This run uses the ASAP7 PDK with modified .lib files. The gates' delay, capacitance and power values were changed, so the results differ from those of the original ASAP7. The other PDK files (.lef, .gds, wire RC) are unchanged.

[config.mk]
export PLATFORM = asap7
export DESIGN_NAME = alu_op_sequencer
export DESIGN_NICKNAME = d
export VERILOG_FILES = /design/src/rtl/alu_op_sequencer.sv
export SDC_FILE = /design/constraint.sdc
export NUM_CORES = 1
export LEC_CHECK = 0
export BC_NLDM_LIB_FILES = /design/modified/asap7sc7p5t_AO_RVT_FF_nldm_211120.lib /design/modified/asap7sc7p5t_INVBUF_RVT_FF_nldm_220122.lib /design/modified/asap7sc7p5t_OA_RVT_FF_nldm_211120.lib /design/modified/asap7sc7p5t_SIMPLE_RVT_FF_nldm_211120.lib /design/modified/asap7sc7p5t_SEQ_RVT_FF_nldm_220123.lib
export BUFFER_PORTS_ARGS = -buffer_cell BUFx2_ASAP7_75t_R
export CAP_MARGIN = 40
export CORE_MARGIN = 0.5
export CORE_UTILIZATION = 54
export CORNER = BC
export CTS_CLUSTER_SIZE = 24
export DETAILED_ROUTE_END_ITERATION = 10
export GPL_TIMING_DRIVEN = 0
export HOLD_SLACK_MARGIN = 15.0
export PLACE_DENSITY = 0.81
export SLEW_MARGIN = 20
export SYNTH_ARGS = -nofsm -noshare
export SYNTH_HDL_FRONTEND = slang
export SYNTH_SLANG_ARGS = --single-unit
[constraint.sdc]
# times in ps, capacitances in fF
create_clock -name clk -period 415 [get_ports clk]
set_input_delay 83 -clock clk [delete_from_list [all_inputs] [get_ports clk]]
set_output_delay 83 -clock clk [all_outputs]
set_load 0.5 [all_outputs]
[src/rtl/alu_op_sequencer.sv]
// alu_op_sequencer: turns front-panel presses into two operands, one ALU start
// and a held result for the seven-segment display.
module alu_op_sequencer #(
  parameter int DIGITS  = 4,
  parameter int TIMEOUT = 16
) (
  input  logic        clk,
  input  logic        clear,
  input  logic        next,
  input  logic [2:0]  MS,
  input  logic [3:0]  Din,
  input  logic        level,
  input  logic        alu_done,
  input  logic [15:0] alu_result,
  output logic [15:0] op_a,
  output logic [15:0] op_b,
  output logic [2:0]  alu_op,
  output logic        alu_start,
  output logic [15:0] result,
  output logic        Done_out,
  output logic        busy,
  output logic        err,
  output logic [2:0]  state
);

  localparam int              TW         = (TIMEOUT > 1) ? $clog2(TIMEOUT) : 1;
  localparam logic [2:0]      LAST_DIGIT = 3'(DIGITS);
  localparam logic [TW-1:0]   LAST_WAIT  = TW'(TIMEOUT - 1);
  localparam logic [TW-1:0]   WAIT_STEP  = TW'(1);

  typedef enum logic [2:0] {
    S_IDLE   = 3'd0,
    S_LOAD_A = 3'd1,
    S_LOAD_B = 3'd2,
    S_ISSUE  = 3'd3,
    S_WAIT   = 3'd4,
    S_SHOW   = 3'd5
  } state_t;

  state_t        r_state;
  logic          r_s1;
  logic          r_s2;
  logic          r_s3;
  logic [2:0]    r_cnt;
  logic [TW-1:0] r_wait;
  logic [15:0]   r_opA;
  logic [15:0]   r_opB;
  logic [15:0]   r_result;
  logic [2:0]    r_aluOp;
  logic          r_err;

  logic          w_press;
  logic [2:0]    w_cntNext;
  logic          w_operandEnd;

  assign w_press      = r_s3 & ~r_s2;
  assign w_cntNext    = r_cnt + 3'd1;
  assign w_operandEnd = level | (w_cntNext == LAST_DIGIT);

  // Two-flop synchronizer plus one delay flop; idle level of the button is 1.
  always_ff @(posedge clk or posedge clear) begin
    if (clear) begin
      r_s1 <= 1'b1;
      r_s2 <= 1'b1;
      r_s3 <= 1'b1;
    end else begin
      r_s1 <= next;
      r_s2 <= r_s1;
      r_s3 <= r_s2;
    end
  end

  always_ff @(posedge clk or posedge clear) begin
    if (clear) begin
      r_state  <= S_IDLE;
      r_cnt    <= 3'd0;
      r_wait   <= '0;
      r_opA    <= 16'h0000;
      r_opB    <= 16'h0000;
      r_result <= 16'h0000;
      r_aluOp  <= 3'd0;
      r_err    <= 1'b0;
    end else begin
      case (r_state)
        S_IDLE: begin
          if (w_press) begin
            r_opA    <= {12'b0, Din};
            r_opB    <= 16'h0000;
            r_result <= 16'h0000;
            r_err    <= 1'b0;
            if (level || DIGITS == 1) begin
              r_cnt   <= 3'd0;
              r_state <= S_LOAD_B;
            end else begin
              r_cnt   <= 3'd1;
              r_state <= S_LOAD_A;
            end
          end
        end
        S_LOAD_A: begin
          if (w_press) begin
            r_opA <= {r_opA[11:0], Din};
            if (w_operandEnd) begin
              r_cnt   <= 3'd0;
              r_state <= S_LOAD_B;
            end else begin
              r_cnt <= w_cntNext;
            end
          end
        end
        S_LOAD_B: begin
          if (w_press) begin
            r_opB <= {r_opB[11:0], Din};
            r_cnt <= w_cntNext;
            if (w_operandEnd) r_state <= S_ISSUE;
          end
        end
        S_ISSUE: begin
          r_aluOp <= MS;
          r_wait  <= '0;
          r_state <= S_WAIT;
        end
        // A done arriving on the final timeout cycle takes priority over the error.
        S_WAIT: begin
          if (alu_done) begin
            r_result <= alu_result;
            r_state  <= S_SHOW;
          end else if (r_wait == LAST_WAIT) begin
            r_result <= 16'h0000;
            r_err    <= 1'b1;
            r_state  <= S_SHOW;
          end else begin
            r_wait <= r_wait + WAIT_STEP;
          end
        end
        S_SHOW: begin
          if (w_press) r_state <= S_IDLE;
        end
        default: r_state <= S_IDLE;
      endcase
    end
  end

  assign op_a      = r_opA;
  assign op_b      = r_opB;
  assign alu_op    = r_aluOp;
  assign result    = r_result;
  assign err       = r_err;
  assign alu_start = (r_state == S_ISSUE);
  assign busy      = (r_state == S_ISSUE) || (r_state == S_WAIT);
  assign Done_out  = (r_state == S_SHOW);
  assign state     = r_state;

endmodule

[asap7_excerpts/config.mk]
# Some lines of asap7/config.mk
# A value set with ?= is a default, which the design's own settings replace.
export DONT_USE_CELLS          = *x1p*_ASAP7* *xp*_ASAP7*
export DONT_USE_CELLS          += SDF* ICG*
export IO_PLACER_H             ?= M4
export IO_PLACER_V             ?= M5
export PLACE_DENSITY ?= 0.60
export MIN_ROUTING_LAYER       ?= M2
export MIN_CLK_ROUTING_LAYER   ?= M4
export MAX_ROUTING_LAYER       ?= M7
[asap7_excerpts/tech.lef]
# Some lines of asap7/lef/asap7_tech_1x_201209.lef
LAYER M1
  TYPE ROUTING ;
  DIRECTION VERTICAL ;
  PITCH 0.036 ;
  WIDTH 0.018 ;
END M1
LAYER M2
  TYPE ROUTING ;
  DIRECTION HORIZONTAL ;
  WIDTH 0.018 ;
  PITCH 0.045 0.036 ;
END M2
LAYER M3
  TYPE ROUTING ;
  DIRECTION VERTICAL ;
  PITCH 0.036 ;
  WIDTH 0.018 ;
END M3
LAYER M4
  TYPE ROUTING ;
  DIRECTION HORIZONTAL ;
  PITCH 0.048 ;
  WIDTH 0.024 ;
END M4
LAYER M5
  TYPE ROUTING ;
  DIRECTION VERTICAL ;
  PITCH 0.048 ;
  WIDTH 0.024 ;
END M5
LAYER M6
  TYPE ROUTING ;
  DIRECTION HORIZONTAL ;
  PITCH 0.064 ;
  WIDTH 0.032 ;
END M6
LAYER M7
  TYPE ROUTING ;
  DIRECTION VERTICAL ;
  PITCH 0.064 ;
  WIDTH 0.032 ;
  TYPE ROUTING ;
  DIRECTION VERTICAL ;
END M7
# Some lines of asap7/lef/asap7sc7p5t_28_R_1x_220121a.lef
SITE asap7sc7p5t
  CLASS CORE ;
  SIZE 0.054 BY 0.270 ;
END asap7sc7p5t
[asap7_excerpts/setRC.tcl]
# Some lines of asap7/setRC.tcl
# kohm/um and fF/um, for estimates until the routed wires are extracted.
set_layer_rc -layer M2 -resistance 4.62311E-02 -capacitance 1.84542E-01
set_layer_rc -layer M3 -resistance 3.63251E-02 -capacitance 1.53955E-01
set_layer_rc -layer M4 -resistance 2.03083E-02 -capacitance 1.89434E-01
set_layer_rc -layer M5 -resistance 1.93005E-02 -capacitance 1.71593E-01
set_layer_rc -layer M6 -resistance 1.18619E-02 -capacitance 1.76146E-01
set_layer_rc -layer M7 -resistance 1.25311E-02 -capacitance 1.47030E-01
set_wire_rc -signal -resistance 3.23151E-02 -capacitance 1.73323E-01
set_wire_rc -clock -resistance 5.13971E-02 -capacitance 1.44549E-01
[asap7_excerpts/modified/cells.lib]
/* modified .lib (not the original values) */
/* Excerpt of the modified library that the flow read. Cells: for some kinds of gate, the type with
   the most instances after synthesis (run 1). Some cells of the worst setup path after layout (run
   1) are included. Delay tables are given for some arcs of that path, cut to the rows and columns
   near its slews and loads. Further tables are examples, with their first few index points only.
   All files have the units and conditions of the first. Other cells, attributes and tables are
   omitted. */
/* /design/modified/asap7sc7p5t_AO_RVT_FF_nldm_211120.lib (modified) */
library (asap7sc7p5t_AO_RVT_FF_nldm_211120) {
  delay_model : table_lookup;
  capacitive_load_unit (1,ff);
  leakage_power_unit : "1pW";
  time_unit : "1ps";
  voltage_unit : "1V";
  nom_voltage : 0.77;
  lu_table_template (delay_template_7x7_x1) {
    variable_1 : input_net_transition;
    variable_2 : total_output_net_capacitance;
  }
  cell (AO21x1_ASAP7_75t_R) {
    area : 0.08748;
    leakage_power () {
      value : 78.7345;
    }
    pin (Y) {
      direction : output;
      function : "(A1 * A2) + (B)";
      max_capacitance : 46.08;
      timing () {
        related_pin : "A1";
        timing_sense : positive_unate;
        timing_type : combinational;
        cell_rise (delay_template_7x7_x1) {
          index_1 ("5, 10");
          index_2 ("0.72, 1.44");
          values ( \
            "14.7666, 17.4907", \
            "15.818, 18.5466" \
          );
        }
      }
    }
    pin (A1) {
      direction : input;
      capacitance : 0.570407;
    }
    pin (A2) {
      direction : input;
      capacitance : 0.583439;
    }
    pin (B) {
      direction : input;
      capacitance : 0.583706;
    }
  }
}
/* /design/modified/asap7sc7p5t_INVBUF_RVT_FF_nldm_220122.lib (modified) */
library (asap7sc7p5t_INVBUF_RVT_FF_nldm_211120) {
  lu_table_template (delay_template_7x7_x1) {
    variable_1 : input_net_transition;
    variable_2 : total_output_net_capacitance;
  }
  power_lut_template (power_template_7x7_x1) {
    variable_1 : input_transition_time;
    variable_2 : total_output_net_capacitance;
  }
  cell (BUFx2_ASAP7_75t_R) {
    area : 0.0729;
    pin (Y) {
      direction : output;
      function : "A";
      max_capacitance : 92.16;
      timing () {
        related_pin : "A";
        timing_sense : positive_unate;
        timing_type : combinational;
        cell_fall (delay_template_7x7_x1) {
          index_1 ("20, 40, 80");
          index_2 ("1.44, 2.88");
          values ( \
            "23.4246, 26.2894", \
            "29.5579, 32.5897", \
            "38.099, 41.3676" \
          );
        }
      }
    }
    pin (A) {
      direction : input;
      capacitance : 0.68668;
    }
  }
  cell (BUFx3_ASAP7_75t_R) {
    area : 0.08748;
    pin (Y) {
      direction : output;
      function : "A";
      max_capacitance : 92.16;
      timing () {
        related_pin : "A";
        timing_sense : positive_unate;
        timing_type : combinational;
        cell_fall (delay_template_7x7_x1) {
          index_1 ("20, 40, 80");
          index_2 ("2.88, 5.76, 11.52");
          values ( \
            "23.8409, 27.3428, 33.5508", \
            "29.9196, 33.5769, 39.9071", \
            "38.4401, 42.3056, 48.7842" \
          );
        }
      }
    }
    pin (A) {
      direction : input;
      capacitance : 0.82528;
    }
  }
  cell (BUFx6f_ASAP7_75t_R) {
    area : 0.1458;
    leakage_power () {
      value : 260.93;
    }
    pin (Y) {
      direction : output;
      function : "A";
      max_capacitance : 184.32;
    }
    pin (A) {
      direction : input;
      capacitance : 1.58646;
    }
  }
  cell (INVx1_ASAP7_75t_R) {
    area : 0.04374;
    leakage_power () {
      value : 40.1179;
    }
    pin (Y) {
      direction : output;
      function : "!A";
      max_capacitance : 46.08;
      timing () {
        related_pin : "A";
        timing_sense : negative_unate;
        timing_type : combinational;
        cell_fall (delay_template_7x7_x1) {
          index_1 ("40, 80");
          index_2 ("1.44, 2.88, 5.76");
          values ( \
            "15.62, 22.4332, 32.6999", \
            "19.83, 28.8252, 42.7523" \
          );
        }
      }
      internal_power () {
        related_pin : "A";
        rise_power (power_template_7x7_x1) {
          index_1 ("5, 10");
          index_2 ("0.72, 1.44, 2.88");
          values ( \
            "0.187337, 0.19294, 0.197537", \
            "0.180373, 0.183745, 0.187158" \
          );
        }
      }
    }
    pin (A) {
      direction : input;
      capacitance : 0.642693;
    }
  }
}
/* /design/modified/asap7sc7p5t_OA_RVT_FF_nldm_211120.lib (modified) */
library (asap7sc7p5t_OA_RVT_FF_nldm_211120) {
  lu_table_template (delay_template_7x7_x1) {
    variable_1 : input_net_transition;
    variable_2 : total_output_net_capacitance;
  }
  power_lut_template (power_template_7x7_x1) {
    variable_1 : input_transition_time;
    variable_2 : total_output_net_capacitance;
  }
  cell (OAI21x1_ASAP7_75t_R) {
    area : 0.11664;
    leakage_power () {
      value : 86.9959;
    }
    pin (Y) {
      direction : output;
      function : "(!A1 * !A2) + (!B)";
      max_capacitance : 46.08;
      timing () {
        related_pin : "A1";
        timing_sense : negative_unate;
        timing_type : combinational;
        cell_rise (delay_template_7x7_x1) {
          index_1 ("5, 10, 20");
          index_2 ("0.72, 1.44");
          values ( \
            "7.24289, 9.06304", \
            "8.67304, 10.4646", \
            "11.0598, 13.2758" \
          );
        }
      }
      internal_power () {
        related_pin : "B";
        when : "(!A1 * A2)";
        rise_power (power_template_7x7_x1) {
          index_1 ("5, 10");
          index_2 ("0.72, 1.44");
          values ( \
            "0.381081, 0.38845", \
            "0.372253, 0.3767" \
          );
        }
      }
    }
    pin (A1) {
      direction : input;
      capacitance : 1.44988;
    }
    pin (A2) {
      direction : input;
      capacitance : 1.26234;
    }
    pin (B) {
      direction : input;
      capacitance : 1.6133;
    }
  }
}
/* /design/modified/asap7sc7p5t_SIMPLE_RVT_FF_nldm_211120.lib (modified) */
library (asap7sc7p5t_SIMPLE_RVT_FF_nldm_250407) {
  lu_table_template (delay_template_7x7) {
    variable_1 : input_net_transition;
    variable_2 : total_output_net_capacitance;
  }
  cell (AND3x1_ASAP7_75t_R) {
    area : 0.08748;
    cell_leakage_power : 108.33;
    leakage_power () {
      value : 108.33;
    }
    pin (Y) {
      direction : output;
      function : "(A * B * C)";
      max_capacitance : 46.08;
      timing () {
        related_pin : "A";
        timing_sense : positive_unate;
        timing_type : combinational;
        cell_rise (delay_template_7x7) {
          index_1 ("5, 10");
          index_2 ("0.72, 1.44, 2.88");
          values ( \
            "14.912, 17.3356, 21.474", \
            "16.1008, 18.5109, 22.6429" \
          );
        }
      }
    }
    pin (A) {
      direction : input;
      capacitance : 0.75132;
    }
    pin (B) {
      direction : input;
      capacitance : 0.704314;
    }
    pin (C) {
      direction : input;
      capacitance : 0.74223;
    }
  }
  cell (NAND2x1_ASAP7_75t_R) {
    area : 0.08748;
    cell_leakage_power : 96.3901;
    leakage_power () {
      value : 96.3901;
    }
    pin (Y) {
      direction : output;
      function : "(!A) + (!B)";
      max_capacitance : 46.08;
      timing () {
        related_pin : "A";
        timing_sense : negative_unate;
        timing_type : combinational;
        cell_rise (delay_template_7x7) {
          index_1 ("10, 20, 40");
          index_2 ("2.88, 5.76, 11.52, 23.04");
          values ( \
            "12.7212, 19.0907, 31.7103, 56.8608", \
            "15.5741, 21.9551, 34.6091, 59.7964", \
            "20.6502, 27.7967, 40.4509, 65.643" \
          );
        }
      }
    }
    pin (A) {
      direction : input;
      capacitance : 1.34872;
    }
    pin (B) {
      direction : input;
      capacitance : 1.35069;
    }
  }
  cell (NOR2x1_ASAP7_75t_R) {
    area : 0.08748;
    cell_leakage_power : 68.3506;
    leakage_power () {
      value : 68.3506;
    }
    pin (Y) {
      direction : output;
      function : "(!A * !B)";
      max_capacitance : 46.08;
      timing () {
        related_pin : "A";
        timing_sense : negative_unate;
        timing_type : combinational;
        cell_rise (delay_template_7x7) {
          index_1 ("5, 10");
          index_2 ("0.72, 1.44, 2.88");
          values ( \
            "9.12969, 11.6715, 16.6431", \
            "10.7696, 13.3926, 18.389" \
          );
        }
      }
    }
    pin (A) {
      direction : input;
      capacitance : 1.48164;
    }
    pin (B) {
      direction : input;
      capacitance : 1.5017;
    }
  }
  cell (OR3x1_ASAP7_75t_R) {
    area : 0.08748;
    cell_leakage_power : 113.578;
    leakage_power () {
      value : 113.578;
    }
    pin (Y) {
      direction : output;
      function : "(A) + (B) + (C)";
      max_capacitance : 46.08;
      timing () {
        related_pin : "A";
        timing_sense : positive_unate;
        timing_type : combinational;
        cell_rise (delay_template_7x7) {
          index_1 ("5, 10");
          index_2 ("0.72, 1.44, 2.88");
          values ( \
            "7.68886, 9.2909, 12.2937", \
            "8.77199, 10.3761, 13.3846" \
          );
        }
      }
    }
    pin (A) {
      direction : input;
      capacitance : 0.895562;
    }
    pin (B) {
      direction : input;
      capacitance : 0.840066;
    }
    pin (C) {
      direction : input;
      capacitance : 0.885387;
    }
  }
  cell (TIEHIx1_ASAP7_75t_R) {
    area : 0.04374;
    cell_leakage_power : 0.812955;
    leakage_power () {
      value : 0.812955;
    }
    pin (H) {
      direction : output;
      function : "1";
    }
  }
  cell (XOR2x1_ASAP7_75t_R) {
    area : 0.17496;
    cell_leakage_power : 152.257;
    leakage_power () {
      value : 152.257;
    }
    pin (Y) {
      direction : output;
      function : "(A * !B) + (!A * B)";
      max_capacitance : 46.08;
      timing () {
        related_pin : "A";
        timing_sense : non_unate;
        timing_type : combinational;
        cell_rise (delay_template_7x7) {
          index_1 ("5, 10, 20");
          index_2 ("0.72, 1.44, 2.88");
          values ( \
            "7.19902, 8.94626, 12.3274", \
            "8.20176, 9.95697, 13.364", \
            "9.75186, 11.7805, 15.42" \
          );
        }
      }
    }
    pin (A) {
      direction : input;
      capacitance : 1.70045;
    }
    pin (B) {
      direction : input;
      capacitance : 1.69692;
    }
  }
}
/* /design/modified/asap7sc7p5t_SEQ_RVT_FF_nldm_220123.lib (modified) */
library (asap7sc7p5t_SEQ_RVT_FF_nldm_220123) {
  lu_table_template (delay_template_7x7) {
    variable_1 : input_net_transition;
    variable_2 : total_output_net_capacitance;
  }
  power_lut_template (passive_power_template_7x1) {
    variable_1 : input_transition_time;
  }
  cell (DFFASRHQNx1_ASAP7_75t_R) {
    area : 0.37908;
    leakage_power () {
      value : 232.619;
    }
    pin (QN) {
      direction : output;
      function : "IQN";
      max_capacitance : 46.08;
      timing () {
        related_pin : "CLK";
        timing_sense : non_unate;
        timing_type : rising_edge;
        cell_fall (delay_template_7x7) {
          index_1 ("10, 20, 40, 80");
          index_2 ("5.76, 11.52");
          values ( \
            "66.6136, 84.4791", \
            "69.8395, 87.7019", \
            "74.6067, 92.48", \
            "80.9402, 98.8326" \
          );
        }
      }
    }
    pin (CLK) {
      direction : input;
      capacitance : 0.583656;
      internal_power () {
        when : "(!D * !RESETN * !SETN * !QN)";
        rise_power (passive_power_template_7x1) {
          index_1 ("5, 10");
          values ( \
            "0.250875, 0.247245" \
          );
        }
      }
    }
    pin (D) {
      direction : input;
      capacitance : 0.723178;
    }
    pin (RESETN) {
      direction : input;
      capacitance : 0.931374;
    }
    pin (SETN) {
      direction : input;
      capacitance : 1.35077;
    }
    ff (IQN,IQNN) {
      clear : "!SETN";
      clocked_on : "CLK";
      next_state : "!D";
      preset : "!RESETN";
    }
  }
}
Results with the modified .lib:
* Cells and area after synthesis (run 1), for the excerpt's cell types
** Cells by type
- DFFASRHQNx1 :: number 65, area 24.640 um^2
- INVx1 :: number 65, area 2.843 um^2
- OAI21x1 :: number 27, area 3.149 um^2
- OR3x1 :: number 27, area 2.362 um^2
- AO21x1 :: number 16, area 1.400 um^2
- AND3x1 :: number 10, area 0.875 um^2
- NAND2x1 :: number 7, area 0.612 um^2
- BUFx6f :: number 4, area 0.583 um^2
- BUFx3 :: number 4, area 0.350 um^2
- BUFx2 :: number 4, area 0.292 um^2
- NOR2x1 :: number 3, area 0.262 um^2
- XOR2x1 :: number 1, area 0.175 um^2
- TIEHIx1 :: number 1, area 0.044 um^2
- types not in the excerpt (18) :: number 58, area 7.144 um^2
- total :: number 292, area 44.731 um^2

* Cell delays on the worst setup path of the routed design (run 1)
Extracted parasitics: loads include the wires, and delays are computed at the effective capacitance, not at the whole load.
** Start of the path
- Path type :: reg2out
- Launch clock arrival :: 64.2 ps
** Arc by arc
- DFFASRHQNx1 :: arc CLK->QN, edges rise->fall, wire delay to the input 0.0 ps, input transition 36.7 ps, fanout 9, output load 7.20 fF, arc delay 77.8 ps, arrival at the output 142.0 ps
- BUFx3 :: arc A->Y, edges fall->fall, wire delay to the input 0.8 ps, input transition 56.6 ps, fanout 10, output load 10.39 fF, arc delay 41.8 ps, arrival at the output 184.7 ps
- NAND2x1 :: arc A->Y, edges fall->rise, wire delay to the input 1.1 ps, input transition 29.6 ps, fanout 8, output load 8.14 fF, arc delay 29.2 ps, arrival at the output 215.0 ps
- INVx1 :: arc A->Y, edges rise->fall, wire delay to the input 1.6 ps, input transition 48.3 ps, fanout 2, output load 1.91 fF, arc delay 18.8 ps, arrival at the output 235.4 ps
- BUFx2 :: arc A->Y, edges fall->fall, wire delay to the input 0.1 ps, input transition 24.5 ps, fanout 1, output load 0.72 fF, arc delay 23.3 ps, arrival at the output 258.8 ps
** End of the path
- Data arrival time :: 258.9 ps
- Data required time :: 332.0 ps
- Path slack :: 73.1 ps

Results with the modified .lib:
==> results_dict.tcl, run 1 <==
set metrics [dict create \
    ios 86 \
    timing.rr.start "state[1]" \
    syn_area_sq_um 44.73 \
    cp-startpoint "state[2]" \
    postCtsSetupRepairBufs 0 \
    track_usage_pct 10.30 \
    critPathTopFamily "buffers and inverters" \
    wl_m2_um 282 \
    pwr-share-seq_pct 34.0 \
    ir_drop_mv 2.896 \
    syn_avg_cell_area_sq_um 0.1532 \
    p_sw_share_pct 46.35 \
    drv_cap 0 \
    cts_num_sinks 65 \
    cp-start-kind "flop" \
    critPathCaptureType "output pin" \
    core_sq_um 80.35 \
    synth_adder_area_share_pct 0 \
    dr_total_vias 3240 \
    cp_data_required_time_ps 332 \
    fin_hold_ws_ps 28.48 \
    grt_overflow_total 0 \
    cts_root_buf "BUFx2" \
    grt_max_degree 35 \
    postLayoutCellArea_sq_um 57.50 \
    clockPowerShare_pct 17.3 \
    start_util_pct 55.67 \
    dieArea_sq_um 102.0 \
    die_h_um 10.10 \
    grt_pass1_vias 3024 \
    multi_input_area_sq_um 15.54 \
    synth-seq-cells 65 \
    rows 33 \
    cp.arrival_ps 259 \
    wl_m3_um 403 \
    yosysTopAreaCellShare_pct 55.08 \
    wl_per_cell_um 1.535 \
    io_buffers 85 \
    p_sw_mw 0.3970 \
    htreeDepth 3 \
    maxSlewViolCount 0 \
    cp_slowest_cell "DFFASRHQNx1" \
    clk_pin_slew_ps 38 \
    ys_seq_area_share_pct 55.08 \
    drive_above_1_share_pct 33.99 \
    utilization_pct 71.57 \
    total_power_mw 0.8566 \
    grt_pass1_wl_um 1332 \
    power_density_nw_per_um2 14900 \
    synth_common_cells "65 x DFFASRHQNx1, 65 x INVx1, 27 x OAI21x1, 27 x OR3x1, 16 x AO21x1" \
    ant_nets 0 \
    nFillCells 473 \
    area_growth_pct 28.55 \
    routed_wl_um 806 \
    yosys_warnings 1 \
    synth_xor_area_share_pct 0.3911 \
    nets 482 \
    place_ws_ps 149.8 \
    path_class "reg -> out" \
    setup_ws_ps 73.11 \
    synth.distinct_cells 31 \
    rsz0062_at_grt "no" \
    cts_buffer_depth 2 \
    synthSimpleGateAreaFrac_pct 12.74 \
    seq_area_sq_um 24.64 \
    hold_violations 0 \
    antenna_cells 0 \
    synth_ff_type "DFFASRHQNx1" \
    path_max_fanout 10 \
    max_stage_delay_ps 78 \
    fin_setup_tns_ps 0 \
    hp-class "in -> reg" \
    status "complete, no violations" \
    p_comb_share_pct 48.7 \
    vias_per_cell 6.171 \
    synth_top_cell_by_area "DFFASRHQNx1" \
    placed_area_sq_um 56.12 \
    min_period_over_period_pct 82.38 \
    cts_made_buffers 9 \
    drc 0 \
    post-place-cells 508 \
    synthTopCellsByArea "DFFASRHQNx1 55%, OAI21x1 7.0%, INVx1 6.4%" \
    cts_tree "built" \
    hpwl_um 616.6 \
    relSlewSlack_pct 62.73 \
    synth_compound_area_share_pct 21.61 \
    worstPathCellList "BUFx3 -> NAND2x1 -> INVx1 -> BUFx2" \
    p_int_mw 0.4596 \
    worst_pin_slew_ps 119.3 \
    setup_viol 0 \
    hold_path.startpoint "next" \
    layout_min_cycle_time_ps 341.9 \
    power.leakage_nw 29.89 \
    instances_no_fill 525 \
    dr_wl_m4_um 77 \
    finClkSkew_ps 5.751 \
    drt_iter0_markers 57 \
    gp_congestion 0.5363 \
    crit_buf_inv 3 \
    max_freq_mhz 2925 \
    syn_inst 292 \
    synth_comb_area_leader "compound AO/OA/AOI/OAI gates" \
    drtPass1Iterations 4 \
    dieWidth_um 10.10 \
    async_flop_share_pct 100.0 \
    clkLatencyLatePin_ps 65 \
]
power groups by stage:
| stage | Combinational (mW) | Clock, mW | Sequential (mW) |
|---|---|---|---|
| global placement | 0.409 | 0 | 0.296 |
| CTS | 0.418 | 0.149 | 0.292 |
| floorplan | 0.303 | 0 | 0.291 |
| global route | 0.438 | 0.158 | 0.297 |
| detailed placement | 0.416 | 0 | 0.296 |
| finish | 0.417 | 0.148 | 0.292 |
cell families (layout without fill, tap and decap cells):
group | after synthesis | count (layout)
buffers and inverters | 81 | 184
flip-flops | 65 | 65
other | 1 | 65
AO/OA/AOI/OAI | 82 | 82
AND/OR/NAND/NOR | 62 | 62
XOR/XNOR | 1 | 1
final cells by class:
cell class,instances,area share (%)
clock inverters,7,1.141
flip-flops and latches,65,42.85
repair buffers,87,11.66
clock buffers,9,1.141
plain buffers,14,2.535
inverters,67,5.350
well taps,66,3.347
multi-input cells,145,27.03
tie cells,65,4.944
final timing paths:
check / cells past startpoint / end / slack [ps]
max in group asynchronous: 3 / r_s3 / 273
worst min register to register: 1 / r_s2 / 37
worst max-delay path: 4 / alu_start / 73
worst max register to register: 6 / r_wait[2] / 192
min in group asynchronous: 2 / result[14] / 31
worst min-delay path: 2 / r_s1 / 28
state kept, by name, indices dropped and copies added, names as in the netlist, 3 cells and up:
| signal | flops |
|---|---|
| r_wait | 4 |
| state | 3 |
| op_b | 16 |
| op_a | 16 |
| result | 16 |
| r_cnt | 3 |
| alu_op | 3 |
routing by layer:
metal | global-route usage (%) | vias to the layer above | part of all wire [%]
M1 | - | 1211 | -
M2 | 23.48 | 1755 | 35
M3 | 20.16 | 212 | 50
M4 | 3.496 | 62 | 9.6
M5 | 3.838 | 0 | 5.3
M6 | 0 | 0 | 0
M7 | 0 | - | 0
cells in the final DEF (no fill, tap or decap), drive strengths merged:
cell type and count:
TIEHI 65, INV 74, AOI211 2, OR2 2, AO32 2, OR4 2
AND2 8, DFFASRHQN 65, AND3 11, NOR2 4, AO221 1, OA21 7
XOR2 1, AOI22 1, OA211 3, AO21 16, NAND2 8, OAI21 27
AOI21 2, OR3 27, AO22 21, BUF 110
repair_timing:
item | CTS | global route
hold buffers | 1 | 0
endpoints found under the hold margin | 1 | 0
gates resized for setup | 0 | 0
Power figures use the tool's default switching activity.
==> inputs of run 2 (changes only) <==
- ABC_AREA: default -> 1
- CORE_UTILIZATION: 54 -> 55
- PLACE_DENSITY: 0.81 -> 0.82
- clock period: 415 -> 340 ps (I/O delays scaled with it)
Results with the modified .lib:
==> run 2 against run 1 <==
  * Non-clock buffer count increased by 6
  * Worst setup slack got worse by 56 ps
  * Clock power increased by 22%
  * Via count increased by 6.4%
  * Worst hold slack got worse by 7.3 ps
  * Critical path type unchanged
  * Largest cell class unchanged
  * Highest routed layer unchanged
==> results_dict.tcl, run 2 <==
set metrics [dict create \
    die_h_um 10.40 \
    layout_min_cycle_time_ps 323.1 \
    grtUsagem2_pct 22.11 \
    setup_ws_ps 16.85 \
    postLayoutCellArea_sq_um 61.88 \
    min_to "err" \
    gp_congestion 0.5389 \
    grt_overflow_total 0 \
    synth_top_cell_by_area "DFFASRHQNx1" \
    area_growth_pct 27.29 \
    postCtsSetupRepairBufs 0 \
    min_period_over_period_pct 95.04 \
    fin_hold_ws_ps 21.22 \
    utilization_pct 72.15 \
    wl_per_cell_um 1.379 \
    async_flop_share_pct 100.0 \
    maxSlewViolCount 0 \
    dr_total_vias 3448 \
    clk_pin_slew_ps 38 \
    hold_violations 0 \
    final_common_cell "BUFx2" \
    antenna_cells 0 \
    path_max_fanout 9 \
    dieWidth_um 10.40 \
    cts_made_buffers 9 \
    yosys_warnings 1 \
    synth_adder_area_share_pct 0 \
    finClkSkew_ps 5.911 \
    worst_pin_slew_ps 93.28 \
    vias_per_cell 5.854 \
    synth.distinct_cells 31 \
    rsz0062_at_grt "no" \
    synth_ff_type "DFFASRHQNx1" \
    instances_no_fill 589 \
    drt_iter0_markers 94 \
    max_freq_mhz 3095 \
    placed_area_sq_um 60.06 \
    grt_pass1_wl_um 1400 \
    ant_nets 0 \
    cp.arrival_ps 255 \
    hp-class "in -> reg" \
    status "complete, no violations" \
    cts_root_buf "BUFx2" \
    hold_path.startpoint "alu_done" \
    dieArea_sq_um 108.2 \
    io_buffers 85 \
    r2r_setup_slack_ps 115 \
    holdPathStages 3 \
    cts-resized-gates 0 \
    grt_pass1_vias 3403 \
    timing.rr.start "state[0]" \
    cts_buffer_depth 2 \
    synth_common_cells "80 x INVx1, 65 x DFFASRHQNx1, 43 x NAND2x1, 27 x AO21x1, 24 x OAI21x1" \
    path_class "reg -> out" \
    yosysTopAreaCellShare_pct 50.69 \
    drc 0 \
    reg2regPathDepth 7 \
    setup_viol 0 \
    nets 544 \
    syn_avg_cell_area_sq_um 0.1397 \
    relSlewSlack_pct 70.85 \
    cts_tree "built" \
    drtPass1Iterations 4 \
    globalRoutem4Util_pct 3.407 \
    ir_drop_mv 5.243 \
    hpwl_um 623.1 \
    place_ws_ps 93.26 \
    power.leakage_nw 35.82 \
    track_usage_pct 9.840 \
    drv_cap 0 \
    cts_num_sinks 65 \
    use_m3_pct 19.68 \
    synthTopCellsByArea "DFFASRHQNx1 51%, NAND2x1 7.7%, INVx1 7.2%" \
    start_util_pct 56.68 \
    routed_wl_um 812 \
    synth_compound_area_share_pct 18.60 \
    clkLatencyLatePin_ps 65 \
    critPathCaptureType "output pin" \
    cp_data_required_time_ps 272 \
    ios 86 \
    syn_area_sq_um 48.61 \
    ys_seq_area_share_pct 50.69 \
    grt-busiest-layer "M2" \
    drive_above_1_share_pct 35.70 \
    grt_max_degree 37 \
    layout_common_cells "107 x BUFx2, 79 x INVx1, 65 x DFFASRHQNx1, 65 x TIEHIx1, 43 x NAND2x1" \
    timing.rr.end "r_wait[2]" \
    synth_xor_area_share_pct 0.6599 \
    post-place-cells 566 \
    synth-seq-cells 65 \
    syn_inst 348 \
    yosysMostFrequentCell "INVx1" \
    synthSimpleGateAreaFrac_pct 17.97 \
    cp-start-kind "flop" \
    synth_comb_area_leader "compound AO/OA/AOI/OAI gates" \
    core_sq_um 85.76 \
    htreeDepth 3 \
    power_density_nw_per_um2 19500 \
    rows 34 \
]
## run 2: cell types whose count changed in the layout (fill, tap and decap cells not counted), sizes merged, moves of 15 or more
cell and change:
NAND2 +37, OA21 +15, OR3 -24, INV +19, AO21 +21, AO22 -21
## run 2: metrics by stage
step / TNS [ps] / power [mW]
4_1_cts: 0 / 1.212
3_3_place_gp: -123.9 / 1.023
2_1_floorplan: 0 / 0.8615
6_report: 0 / 1.207
3_5_place_dp: 0 / 1.033
5_1_grt: 0 / 1.259
## run 2: power by group
group / internal, mW / switching, mW / total, mW / leakage (nW)
sequential: 0.319 / 0.0638 / 0.383 / 8.74
combinational: 0.278 / 0.365 / 0.643 / 26.1
clock: 0.0511 / 0.130 / 0.181 / 1.01
## run 2: cells by family (layout without fill, tap and decap cells)
group | count (synthesis) | after routing
buffers and inverters | 100 | 209
and+or+nand+nor | 92 | 92
DFF | 65 | 65
xor gates and xnor gates | 2 | 2
other | 1 | 65
AOI/OAI and AO/OA | 88 | 88
## run 2: how the worst max path moves through the flow
| stage | start | cells past startpoint | slack, ps | to |
|---|---|---|---|---|
| after global placement | clear | 2 | -41 | r_s3 |
| after global routing | state[0] | 7 | 5 | busy |
| after detailed placement | state[0] | 7 | 93 | busy |
| after CTS | state[0] | 7 | 16 | busy |
| final | state[0] | 7 | 17 | busy |
| after floorplan | clear | 1 | 24 | r_s1 |
## run 2: final cells by class
type                            count  area (sq um)
Buffer                             14         1.750
Tie cell                           65         2.843
Tap cell                           68         1.983
Fill cell                         478         23.88
Multi-Input combinational cell    182         18.09
Sequential cell                    65         24.64
Timing Repair Buffer               93         7.144
Clock inverter                      7        0.6561
Inverter                           86         4.112
Clock buffer                        9        0.6561
## run 2: timing repair
action | in CTS | in global routing
hold buffers | 3 | 4
endpoints found under the hold margin | 3 | 4
endpoints found under the setup margin | 0 | 0
## run 2: critical path, stage by stage (launching register included)
cell and delay (ps):
DFFASRHQNx1 64, BUFx12f 28, INVx8 10, AND3x2 21, BUFx6f 20, NOR2x1 15
INVx1 11, BUFx2 18
## run 2: routing by layer
layer,routed length [um],vias up,share of wire (%)
M7,0,-,0
M6,0,0,0
M5,33,0,4.1
M4,74,51,9.1
M3,402,218,50
M2,301,1834,37
M1,-,1345,-
==> inputs of run 3 (changes only) <==
- clock period: 340 -> 359 ps (I/O delays scaled with it)
Results with the modified .lib:
==> run 3 against run 2 <==
  * Wire length is 0.25% lower
  * Utilization fell by 0.42 points
  * Highest routed layer unchanged
  * Die area stayed put
  * Sequential power is 5.5% lower
  * Critical path depth stayed put
  * Worst hold slack worse by 3.5 ps
  * Worst setup slack better by 15 ps
  * Global-route usage about the same
  * Sequential share of layout area grew 0.24 points
  * Largest power group unchanged
==> results_dict.tcl, run 3 (same netlist as run 2, synthesis figures left out) <==
set metrics [dict create \
    rows 34 \
    critPathCaptureType "output pin" \
    grt-busiest-layer "M2" \
    track_usage_pct 9.833 \
    nFillCells 484 \
    worst_pin_slew_ps 92.20 \
    drv_cap 0 \
    timing.rr.end "r_wait[2]" \
    relSlewSlack_pct 71.19 \
    wl_per_cell_um 1.387 \
    path_max_fanout 9 \
    hpwl_um 623.1 \
    power_density_nw_per_um2 18560 \
    routed_wl_um 810 \
    grt_pass1_wl_um 1399 \
    die_h_um 10.40 \
    grtUsagem2_pct 22.07 \
    path_class "reg -> out" \
    hold_violations 0 \
    ir_drop_mv 4.964 \
    cp_data_required_time_ps 287 \
    r2r_setup_slack_ps 134 \
    rsz0062_at_grt "no" \
    crit_path_end "busy" \
    timing.rr.start "state[0]" \
    cts_num_sinks 65 \
    setup_viol 0 \
    dr_total_vias 3440 \
    total_power_mw 1.142 \
    start_util_pct 56.68 \
    use_m3_pct 19.68 \
    cts_buffer_depth 2 \
    drc 0 \
    maxSlewViolCount 0 \
    dieArea_sq_um 108.2 \
    max_freq_mhz 3059 \
    io_buffers 85 \
    antenna_cells 0 \
    fin_hold_ws_ps 17.72 \
    postCtsSetupRepairBufs 0 \
    drt_iter0_markers 88 \
    cts_made_buffers 9 \
    grt_pass1_vias 3403 \
    gp_congestion 0.5389 \
    reg2regPathDepth 7 \
    globalRoutem4Util_pct 3.407 \
    grt_max_degree 37 \
    min_period_over_period_pct 91.06 \
    drive_above_1_share_pct 35.08 \
    layout_common_cells "102 x BUFx2, 79 x INVx1, 65 x DFFASRHQNx1, 65 x TIEHIx1, 43 x NAND2x1" \
    status "complete, no violations" \
    ios 86 \
    htreeDepth 3 \
    nets 539 \
    cp.arrival_ps 255 \
    final_common_cell "BUFx2" \
    vias_per_cell 5.890 \
    area_growth_pct 26.54 \
    dieWidth_um 10.40 \
    clk_pin_slew_ps 39 \
    cp-startpoint "state[0]" \
    cp-start-kind "flop" \
    cts_tree "built" \
    cts_root_buf "BUFx2" \
    grt_overflow_total 0 \
    clkLatencyLatePin_ps 65 \
    power.leakage_nw 35.60 \
    hp-class "in -> async" \
    finClkSkew_ps 5.911 \
    drtPass1Iterations 4 \
    ant_nets 0 \
    layout_min_cycle_time_ps 326.9 \
    core_sq_um 85.76 \
]
-- run 3: critical path, stage by stage, from the launching register on --
cell and delay (ps):
DFFASRHQNx1 64, BUFx12f 28, INVx8 10, AND3x2 21
BUFx6f 20, NOR2x1 15, INVx1 11, BUFx2 18
-- run 3: area by class of cell --
type                            count  area [sq um]  share of cell area (%)
Inverter                           86         4.112                   6.684
Multi-Input combinational cell    182         18.09                   29.41
Tie cell                           65         2.843                   4.622
Timing Repair Buffer               88         6.780                   11.02
Sequential cell                    65         24.64                   40.06
Clock buffer                        9        0.6561                   1.067
Clock inverter                      7        0.6561                   1.067
Buffer                             14         1.750                   2.844
Tap cell                           68         1.983                   3.224
-- run 3: how the worst min path moves through the flow --
stage	start	end	slack, ps	depth (start not counted)
after floorplan	r_s1	r_s2	36	1
after CTS	next	r_s1	16	2
after global placement	r_s1	r_s2	37	1
after global routing	clear	result[3]	16	2
final	clear	op_b[13]	18	2
after detailed placement	r_s1	r_s2	39	1
-- run 3: power breakdown --
group | internal [mW] | switching, mW
combinational | 0.262 | 0.345
sequential | 0.302 | 0.0603
clock | 0.0484 | 0.123
total | 0.613 | 0.529
-- run 3: repair_timing --
item / CTS / global route
hold buffers: 1 / 1
gates resized for setup: 0 / 0
hold endpoints to repair: 1 / 1
-- run 3: metrics by stage --
step / utilization, % / setup TNS, ps / cells / worst slack (ps) / cell area (sq um)
3_3_place_gp: 69.48 / -78.34 / 565 / -26.15 / 59.59
5_1_grt: 71.73 / 0 / 584 / 20.66 / 61.51
2_1_floorplan: - / 0 / 412 / 39.37 / 51.41
4_1_cts: 71.64 / 0 / 583 / 30.94 / 61.44
3_5_place_dp: 70.03 / 0 / 566 / 108.5 / 60.06
6_report: 71.73 / 0 / 584 / 32.08 / 61.51
-- run 3: per-layer routing --
layer / up-vias / wire length (um) / part of all wire (%)
M1: 1335 / - / -
M2: 1835 / 299 / 37
M3: 219 / 401 / 50
M4: 51 / 75 / 9.3
M5: 0 / 34 / 4.2
M6: 0 / 0 / 0
M7: - / 0 / 0
